`src/rtl/brew_sequencer.sv`:
```
// Drink-cycle sequencer: heat, coffee, hot water, milk from a fixed recipe table.
// Handles cancel, water-loss and heat-timeout aborts with a sticky error code.
module brew_sequencer #(
  parameter int TICK_DIV     = 50_000_000,
  parameter int HEAT_TIMEOUT = 30
) (
  input  logic       clk,
  input  logic       rst,
  input  logic [2:0] c_type,
  input  logic       start,
  input  logic       cancel,
  input  logic       water_ok,
  input  logic       temp_ok,
  output logic       heater,
  output logic       pump_coffee,
  output logic       valve_water,
  output logic       pump_milk,
  output logic       busy,
  output logic       done,
  output logic [1:0] err_code,
  output logic [2:0] phase,
  output logic [7:0] ticks_left
);

  localparam int PW = $clog2(TICK_DIV);

  typedef enum logic [2:0] {
    S_IDLE   = 3'd0,
    S_HEAT   = 3'd1,
    S_COFFEE = 3'd2,
    S_WATER  = 3'd3,
    S_MILK   = 3'd4,
    S_DONE   = 3'd5
  } state_t;

  state_t        state, state_n;
  logic [PW-1:0] pre;
  logic [7:0]    cnt, cnt_n;
  logic [2:0]    drink, drink_n;
  logic [1:0]    err, err_n;
  logic [7:0]    t_cof, t_wat, t_mlk;
  logic          tick, sel_ok, last;

  assign tick   = (pre == PW'(TICK_DIV - 1));
  assign last   = tick && (cnt == 8'd1);
  assign sel_ok = (c_type >= 3'd1) && (c_type <= 3'd4);

  always_comb begin
    t_cof = 8'd0;
    t_wat = 8'd0;
    t_mlk = 8'd0;
    unique case (drink)
      3'd1: t_cof = 8'd3;
      3'd2: begin t_cof = 8'd3; t_wat = 8'd5; end
      3'd3: begin t_cof = 8'd3; t_mlk = 8'd4; end
      3'd4: begin t_cof = 8'd2; t_mlk = 8'd6; end
      default: ;
    endcase
  end

  // cnt holds the heat-timeout budget in HEAT and recipe ticks elsewhere
  always_comb begin
    state_n = state;
    cnt_n   = cnt;
    drink_n = drink;
    err_n   = err;
    unique case (state)
      S_IDLE: begin
        if (start) begin
          if (!water_ok) begin
            err_n = 2'b10;
          end else if (!sel_ok) begin
            err_n = 2'b01;
          end else begin
            drink_n = c_type;
            err_n   = 2'b00;
            state_n = S_HEAT;
            cnt_n   = 8'(HEAT_TIMEOUT);
          end
        end
      end
      S_HEAT: begin
        if (cancel) begin
          state_n = S_IDLE;
        end else if (last) begin
          state_n = S_IDLE;
          err_n   = 2'b11;
        end else if (temp_ok) begin
          state_n = S_COFFEE;
          cnt_n   = t_cof;
        end else if (tick) begin
          cnt_n = cnt - 8'd1;
        end
      end
      S_COFFEE, S_WATER, S_MILK: begin
        if (cancel) begin
          state_n = S_IDLE;
        end else if (!water_ok) begin
          state_n = S_IDLE;
          err_n   = 2'b10;
        end else if (last) begin
          if (state == S_COFFEE && t_wat != 8'd0) begin
            state_n = S_WATER;
            cnt_n   = t_wat;
          end else if (state != S_MILK && t_mlk != 8'd0) begin
            state_n = S_MILK;
            cnt_n   = t_mlk;
          end else begin
            state_n = S_DONE;
          end
        end else if (tick) begin
          cnt_n = cnt - 8'd1;
        end
      end
      S_DONE: state_n = S_IDLE;
      default: state_n = S_IDLE;
    endcase
    if (state_n == S_IDLE || state_n == S_DONE) cnt_n = 8'd0;
  end

  always_ff @(posedge clk) begin
    if (rst) begin
      state <= S_IDLE;
      cnt   <= 8'd0;
      drink <= 3'd0;
      err   <= 2'b00;
      pre   <= '0;
    end else begin
      state <= state_n;
      cnt   <= cnt_n;
      drink <= drink_n;
      err   <= err_n;
      if (state_n != state || tick) pre <= '0;
      else pre <= pre + 1'b1;
    end
  end

  assign heater      = (state == S_HEAT) || (state == S_COFFEE) ||
                       (state == S_WATER);
  assign pump_coffee = (state == S_COFFEE);
  assign valve_water = (state == S_WATER);
  assign pump_milk   = (state == S_MILK);
  assign busy        = (state != S_IDLE);
  assign done        = (state == S_DONE);
  assign err_code    = err;
  assign phase       = state;
  assign ticks_left  = cnt;

endmodule

```
`config.mk`:
```
export PLATFORM = asap7
export DESIGN_NAME = brew_sequencer
export DESIGN_NICKNAME = d
export VERILOG_FILES = /design/src/rtl/brew_sequencer.sv
export SDC_FILE = /design/constraint.sdc
export NUM_CORES = 1
export LEC_CHECK = 0
export BUFFER_PORTS_ARGS = -buffer_cell BUFx2_ASAP7_75t_R
export CAP_MARGIN = 25
export CORE_AREA = 1 1 8.8 9
export CORNER = TC
export DETAILED_ROUTE_END_ITERATION = 10
export DIE_AREA = 0 0 9.8 10
export PLACE_DENSITY = 0.85
export SYNTH_ARGS = -nofsm -noshare
export SYNTH_HDL_FRONTEND = slang
export SYNTH_SLANG_ARGS = --single-unit
```
`constraint.sdc`:
```
# times in ps, capacitances in fF
create_clock -name clk -period 1040 [get_ports clk]
set_input_delay 312 -clock clk [delete_from_list [all_inputs] [get_ports clk]]
set_output_delay 312 -clock clk [all_outputs]
set_load 0.5 [all_outputs]
```
==> run summary, run 1 <==
Slew headroom - 0.661
worst r2r src - pre[0]
Setup Slack @ Placement - 462 ps
first-pass GRT wire length - 1.09 mm
critical path class - reg2out
worst skew pair latency - 58 ps
syn avg cell area - 0.124 sq um
DRT iter0 DRCs - 112
Port Buffers - 27
vias - 2683
sequential area share after synthesis - 0.325
clk buf depth - 2
power density over cell area - 2150 nW/um^2
Non-Filler Instances - 382
VDD IR-drop max - 0.577 mV
largest net degree at the start of global routing - 27
number of global-route vias before repair - 2611
DP Wirelength - 487 um
share of layout cells above drive strength 1 - 0.364
Core Util, Final - 0.676
DR WL/cell - 1.68 um
worst endpoint required time - 728 ps
initial cell density of the core - 0.623
Post-DP Area - 40.1 sq um
IO Pins - 28
GP Congestion - 0.552
NumNets Final - 332
PostCTS Resize Cnt - 0
CP max FO - 15
total power - 0.0880 mW
commonest non-fill, non-tap cells in the layout - DFFHQNx1 (42), NAND2x1 (33), BUFx2 (32), INVx1 (28), AND3x1 (20)
fin crit share - 0.539
H-tree depth - 2
Arrival @ worst endpoint - 249 ps
Fillers - 338
Root Buffer - BUFx2
Post-Syn Area - 37.7 sq um
core area - 60.5 sq um
Max Slew Vio Count - 0
Mapped Cells - 303
antenna diode instance count - 0
Fin. Hold Viols - 0
placed cells - 374
crit path launch type - flip-flop
status - completed
area grow syn2layout - 8.47%
die width - 9.80 um
CTS Buf Count - 5
Die Y - 10 um
CP startpoint - phase[2]
post-route ant nets - 0
Hold-fix buffers, CTS - 0
HP Class - reg2reg
Vias/cell - 7.02
cells on worst reg2reg path - 7
final setup violation count - 0
Max Cap Viol - 0
r2r setup slk - 590 ps
grt ovf - 0
Worst Setup EP - done
most common cell after layout, fill and taps aside - DFFHQNx1
Ys Warns - 1
setup_tns - 0 ps
crit end category - output port
clk_skew - 6.78 ps
Clock Sinks - 42
row cnt - 29
Lkg Pwr - 38.5 nW
CTS tree - built
min Tclk post-route - 561 ps
design area - 40.9 sq um
total wire length - 643 um
Residual DRC - 0
reg-to-reg endpoint - pre[7]
worst hold margin - 58.2 ps
setup slack after layout - 479 ps
Die Area - 98.0 sq um
Worst-Margin Slew - 108 ps
Fmax - 1.78 GHz
RSZ-0062 raised after global routing - no
All-Layer GR Usage - 0.0831
Unique masters post-synth - 36
DR pass1 iterations - 3
Post-Syn Nets - 312
hold path cells - 1
clk slew on worst S/H paths - 43 ps
FF+latch count, synth - 42
Post-CTS Setup Repair Bufs - 0
## area by class of cell
class,count,area [sq um],share of cell area
Multi-Input combinational cell,218,22.9,0.561
Clock inverter,2,0.190,0.00464
Inverter,29,1.28,0.0314
Timing Repair Buffer,27,1.97,0.0481
Tap cell,58,1.69,0.0414
Sequential cell,42,12.2,0.300
Clock buffer,6,0.569,0.0139
## power by group
group          internal [mW]  switching [mW]
Combinational        0.00515         0.00546
Sequential            0.0488         0.00122
Clock                 0.0101          0.0173
## critical path, stage by stage, from the launching register on
cell and delay, ps:
DFFHQNx1 100, INVx1 42, AND3x1 32, BUFx2 18
## synth_stat cells, drive strengths merged
cell,number,area share
NAND3,1,0.0043
AOI211,3,0.014
OR4,8,0.022
AO31,1,0.0062
OA211,8,0.025
AND4,5,0.014
OA21,8,0.022
INV,29,0.034
NAND2,33,0.077
AO21,14,0.032
OAI21,5,0.015
AOI221,1,0.0054
AND3,36,0.092
OR2,16,0.037
AO221,1,0.0039
NOR3,4,0.017
DFFHQN,42,0.32
AND2,19,0.052
NOR2,9,0.021
AOI21,5,0.015
OR5,6,0.019
XOR2,3,0.013
OR3,15,0.035
BUF,14,0.032
XNOR2,10,0.043
AND5,6,0.019
OA31,1,0.0058
## worst min-delay path by stage
stage | from | to | slack [ps]
2_1_floorplan | err_code[1] | err_code[1] | 57
6_report | err_code[1] | err_code[1] | 58
3_5_place_dp | err_code[1] | err_code[1] | 59
3_3_place_gp | err_code[1] | err_code[1] | 59
5_1_grt | err_code[1] | err_code[1] | 60
4_1_cts | err_code[1] | err_code[1] | 59
## metal layers
metal  global-route usage  vias up  wire (um)
M1                      -     1085          -
M2                  0.178     1439        249
M3                  0.172      137        318
M4                 0.0259       22         56
M5                 0.0254        0         19
M6                      0        0          0
M7                      0        -          0
## flip-flops by register name, indices dropped and copies added (netlist names)
signal      cells
pre            26
ticks_left      8
drink           3
phase           3
err_code        2
## kinds of logic (layout without fill, tap and decap cells)
| logic type | count (synthesis) | after routing | share of synthesized area |
|---|---|---|---|
| xor+xnor | 13 | 13 | 0.0557 |
| flops | 42 | 42 | 0.325 |
| buf+inv | 43 | 64 | 0.0665 |
| simple gates | 158 | 158 | 0.408 |
| compound gates | 47 | 47 | 0.145 |
(Power assumes the default switching activity.)
==> inputs of run 2 (changes only) <==
Settings changed: CORE_AREA 1 1 8.8 9 to 1 1 9.1 9.3, DIE_AREA 0 0 9.8 10 to 0 0 10.1 10.3, PLACE_DENSITY 0.85 to 0.8.
Clock period 1040 ps to 580 ps, I/O delays scaled along.
==> run summary, run 2 (synthesis gave the netlist of run 1 again) <==
crit path launch type - flip-flop
min Tclk post-route - 445 ps
placed cells - 376 (+0.53%)
All-Layer GR Usage - 0.0774 (-0.00578)
final setup violation count - 0 (unchanged)
critical path class - reg2reg
fin crit share - 0.767
Root Buffer - BUFx2
Setup Slack @ Placement - 138 ps (-323 ps)
critical path buffer and inverter count - 0 (-2)
Fmax - 2.25 GHz
Die Area - 104 sq um (+6.2%)
Arrival @ worst endpoint - 498 ps (+249 ps)
Max Slew Vio Count - 0 (unchanged)
post-route ant nets - 0 (unchanged)
Fillers - 357 (+5.6%)
setup slack after layout - 135 ps (-344 ps)
H-tree depth - 2 (unchanged)
initial cell density of the core - 0.578 (-0.0450)
total power - 0.173 mW (+97%)
Residual DRC - 0 (unchanged)
clk buf depth - 2 (unchanged)
Hold-fix buffers, CTS - 0 (unchanged)
r2r setup slk - 135 ps (-455 ps)
DRT iter0 DRCs - 66 (-41%)
area grow syn2layout - 9.59%
Die Y - 10.3 um (+3.0%)
commonest non-fill, non-tap cells in the layout - DFFHQNx1 (42), NAND2x1 (33), BUFx2 (32), INVx1 (28), AND3x1 (20)
number of global-route vias before repair - 2462 (-5.7%)
design area - 41.3 sq um (+1.0%)
setup_tns - 0 ps (unchanged)
total wire length - 643 um (unchanged)
crit-path most repeated cell - OR4x1
power density over cell area - 4200 nW/um^2 (+95%)
Hold Crit Start - err_code[1]
HP Class - reg2reg
worst skew pair latency - 56 ps (about the same)
Post-DP Area - 40.2 sq um (+0.15%)
GP Congestion - 0.565 (+2.4%)
row cnt - 30 (+3.4%)
Slew headroom - 0.656 (-0.00456)
Top reg by flops - pre
DR WL/cell - 1.67 um (-0.52%)
worst r2r src - pre[0]
Non-Filler Instances - 384 (+0.52%)
PostCTS Resize Cnt - 0 (unchanged)
DP Wirelength - 496 um (+1.8%)
worst endpoint required time - 634 ps (-94 ps)
multi-input logic area - 22.9 sq um (unchanged)
largest net degree at the start of global routing - 27 (unchanged)
Max Cap Viol - 0 (unchanged)
antenna diode instance count - 0 (unchanged)
CP startpoint - pre[0]
Clock Sinks - 42 (unchanged)
DR pass1 iterations - 2 (-1)
Port Buffers - 27 (unchanged)
status - completed
max FFs per register - 26 (unchanged)
die width - 10.1 um (+3.1%)
Storage cell area - 12.2 sq um (unchanged)
Worst-Margin Slew - 110 ps (+1.46 ps)
VDD IR-drop max - 1.77 mV (+210%)
IO Pins - 28 (unchanged)
crit path cell chain - OR5x1 > OR3x1 > OR4x1 > AO21x1 > OR4x1 > AND3x4 > OA211x2
core area - 65.2 sq um (+7.8%)
NumNets Final - 332 (unchanged)
Vias/cell - 6.99 (-0.52%)
grt ovf - 0 (unchanged)
share of layout cells above drive strength 1 - 0.364 (unchanged)
RSZ-0062 raised after global routing - no
clk slew on worst S/H paths - 39 ps (-4 ps)
Fin. Hold Viols - 0 (unchanged)
vias - 2683 (unchanged)
Crit path max-delay family - simple AND/OR/NAND/NOR gates
CTS tree - built
crit end category - flip-flop
most common cell after layout, fill and taps aside - DFFHQNx1
CTS Buf Count - 5 (unchanged)
Lkg Pwr - 39.1 nW (+1.6%)
first-pass GRT wire length - 1.07 mm (-1.5%)
CP max stage delay - 76 ps (-24 ps)
Slowest cell on crit path - DFFHQNx1
clk_skew - 6.67 ps (-0.118 ps)
CP max FO - 26 (+11)
Post-CTS Setup Repair Bufs - 0 (unchanged)
## run 2: layout make-up
type                    instances  share of cell area
multi-input cells             218               0.555
flip-flops and latches         42               0.297
repair buffers                 27              0.0477
clock buffers                   8              0.0272
well taps                      60              0.0424
inverters                      29              0.0311
## run 2: power breakdown
group / switching [mW] / internal (mW) / total (mW) / leakage [nW]
registers: 0.00215 / 0.0875 / 0.0896 / 9.24
clock network: 0.0285 / 0.0361 / 0.0646 / 1.50
logic: 0.00988 / 0.00924 / 0.0191 / 28.4
total: 0.0405 / 0.133 / 0.173 / 39.1
## run 2: per-stage QoR
stage          hold WS [ps]   util
5_1_grt                63.1  0.634
3_3_place_gp           58.6  0.617
3_5_place_dp           60.3  0.617
2_1_floorplan          56.6      -
6_report               59.3  0.634
4_1_cts                59.9  0.634
## run 2: per-layer routing
layer,vias to the layer above,track usage,wire [um]
M6,0,0,0
M1,1086,-,-
M5,0,0.0230,20
M3,118,0.153,314
M7,-,0,0
M2,1452,0.178,259
M4,27,0.0211,48
## run 2: worst paths after layout
| check | endpoint | depth (start not counted) |
|---|---|---|
| worst max-delay path | pre[7] | 7 |
| worst min-delay path | err_code[1] | 1 |
| worst max register to register | pre[7] | 7 |
| worst min register to register | err_code[1] | 1 |
==> inputs of run 3 (changes only) <==
Clock period 580 ps to 450 ps, I/O delays scaled along.
==> run summary, run 3 (synthesis gave the netlist of run 1 again) <==
status - completed
DR WL/cell - 1.69 um (+0.76%)
vias - 2753 (+2.6%)
clk buf depth - 2 (unchanged)
Fin. Hold Viols - 0 (unchanged)
share of layout cells above drive strength 1 - 0.376 (+0.0116)
VDD IR-drop max - 2.17 mV (+23%)
Vias/cell - 7.06 (+1.0%)
power density over cell area - 5620 nW/um^2 (+34%)
H-tree depth - 2 (unchanged)
total wire length - 658 um (+2.3%)
setup slack after layout - 30.2 ps (-105 ps)
first-pass GRT wire length - 1.10 mm (+2.6%)
crit path launch type - flip-flop
commonest non-fill, non-tap cells in the layout - DFFHQNx1 (42), NAND2x1 (33), BUFx2 (32), INVx1 (28), AND3x1 (20)
WL M2 - 268 um (+3.5%)
design area - 42.0 sq um (+1.7%)
wire length on M4 - 56 um (+17%)
CP max FO - 26 (unchanged)
Root Buffer - BUFx2
NumNets Final - 338 (+1.8%)
Die Y - 10.3 um (unchanged)
Max Cap Viol - 0 (unchanged)
Die Area - 104 sq um (unchanged)
die width - 10.1 um (unchanged)
Residual DRC - 0 (unchanged)
PostCTS Resize Cnt - 0 (unchanged)
most common cell after layout, fill and taps aside - DFFHQNx1
Lkg Pwr - 40.7 nW (+4.1%)
critical path class - reg2reg
clk slew on worst S/H paths - 43 ps (+4 ps)
row cnt - 30 (unchanged)
crit end category - flip-flop
Post-CTS Setup Repair Bufs - 0 (unchanged)
DR pass1 iterations - 4 (+2)
M3 wire length - 312 um (-0.64%)
CTS Buf Count - 5 (unchanged)
final setup violation count - 0 (unchanged)
worst skew pair latency - 57 ps (about the same)
grt ovf - 0 (unchanged)
Top reg by flops - pre
IO Pins - 28 (unchanged)
antenna diode instance count - 0 (unchanged)
Port Buffers - 27 (unchanged)
Post-DP Area - 40.7 sq um (+1.3%)
max FFs per register - 26 (unchanged)
core area - 65.2 sq um (unchanged)
initial cell density of the core - 0.578 (unchanged)
Clock Sinks - 42 (unchanged)
Hold-fix buffers, CTS - 0 (unchanged)
Fmax - 2.38 GHz (+5.9%)
DP Wirelength - 509 um (+2.7%)
Worst-Margin Slew - 85.5 ps (-24.5 ps)
largest net degree at the start of global routing - 27 (unchanged)
Slew headroom - 0.733 (+0.0764)
Max Slew Vio Count - 0 (unchanged)
All-Layer GR Usage - 0.0796 (+0.00220)
Setup Slack @ Placement - 33.9 ps (-104 ps)
worst endpoint required time - 511 ps (-122 ps)
RSZ-0062 raised after global routing - no
HP Class - reg2reg
setup_tns - 0 ps (unchanged)
CTS tree - built
GP Congestion - 0.566 (+0.19%)
area grow syn2layout - 11.5%
clk_skew - 6.47 ps (-0.197 ps)
DRT iter0 DRCs - 53 (-20%)
min Tclk post-route - 420 ps (-25.0 ps)
fin crit share - 0.933 (+0.166)
Arrival @ worst endpoint - 481 ps (-17 ps)
number of global-route vias before repair - 2525 (+2.6%)
post-route ant nets - 0 (unchanged)
-- run 3: changes by cell type in the layout (fill, tap and decap cells not counted) --
cell    previous run  this run
BUFx3              0         6
BUFx10             1         0
BUFx24             1         2
BUFx4f             1         0
INVx3              0         1
-- run 3: cell type report --
type,instances,area [sq um]
Fill cell,353,23.2
Multi-Input combinational cell,218,22.9
Clock buffer,7,1.24
Inverter,29,1.28
Clock inverter,1,0.0729
Tap cell,60,1.75
Sequential cell,42,12.2
Timing Repair Buffer,33,2.49
-- run 3: through the flow --
step | hold WS (ps) | instances | utilization | total power, mW
after global placement | 58.6 | 382 | 0.625 | 0.145
after floorplan | 56.6 | 303 | - | 0.142
after CTS | 58.7 | 390 | 0.645 | 0.236
after detailed placement | 59.6 | 382 | 0.625 | 0.145
after global routing | 60.6 | 390 | 0.645 | 0.241
final | 58.3 | 390 | 0.645 | 0.236
-- run 3: critical path: stages (launching register included) --
cell and delay (ps):
DFFHQNx1 74, OR4x1 44, OR5x1 61, OR4x1 74, AO21x1 36, OR4x1 40
AND3x4 43, OA211x2 49
-- run 3: routing by layer --
| metal | track usage | share of wire |
|---|---|---|
| M2 | 0.190 | 0.41 |
| M7 | 0 | 0 |
| M5 | 0.0242 | 0.032 |
| M6 | 0 | 0 |
| M4 | 0.0235 | 0.085 |
| M3 | 0.151 | 0.47 |
-- run 3: final timing paths --
path,from,to,slack (ps),cells past startpoint
max,pre[22],pre[7],30,7
min,err_code[1],err_code[1],58,1
max reg2reg,pre[22],pre[7],30,7
min reg2reg,err_code[1],err_code[1],58,1
-- run 3: power by group --
group	internal (mW)	leakage (nW)	switching, mW
logic	0.0119	29.6	0.0127
clock network	0.0562	1.85	0.0397
registers	0.113	9.24	0.00280
total	0.181	40.7	0.0551
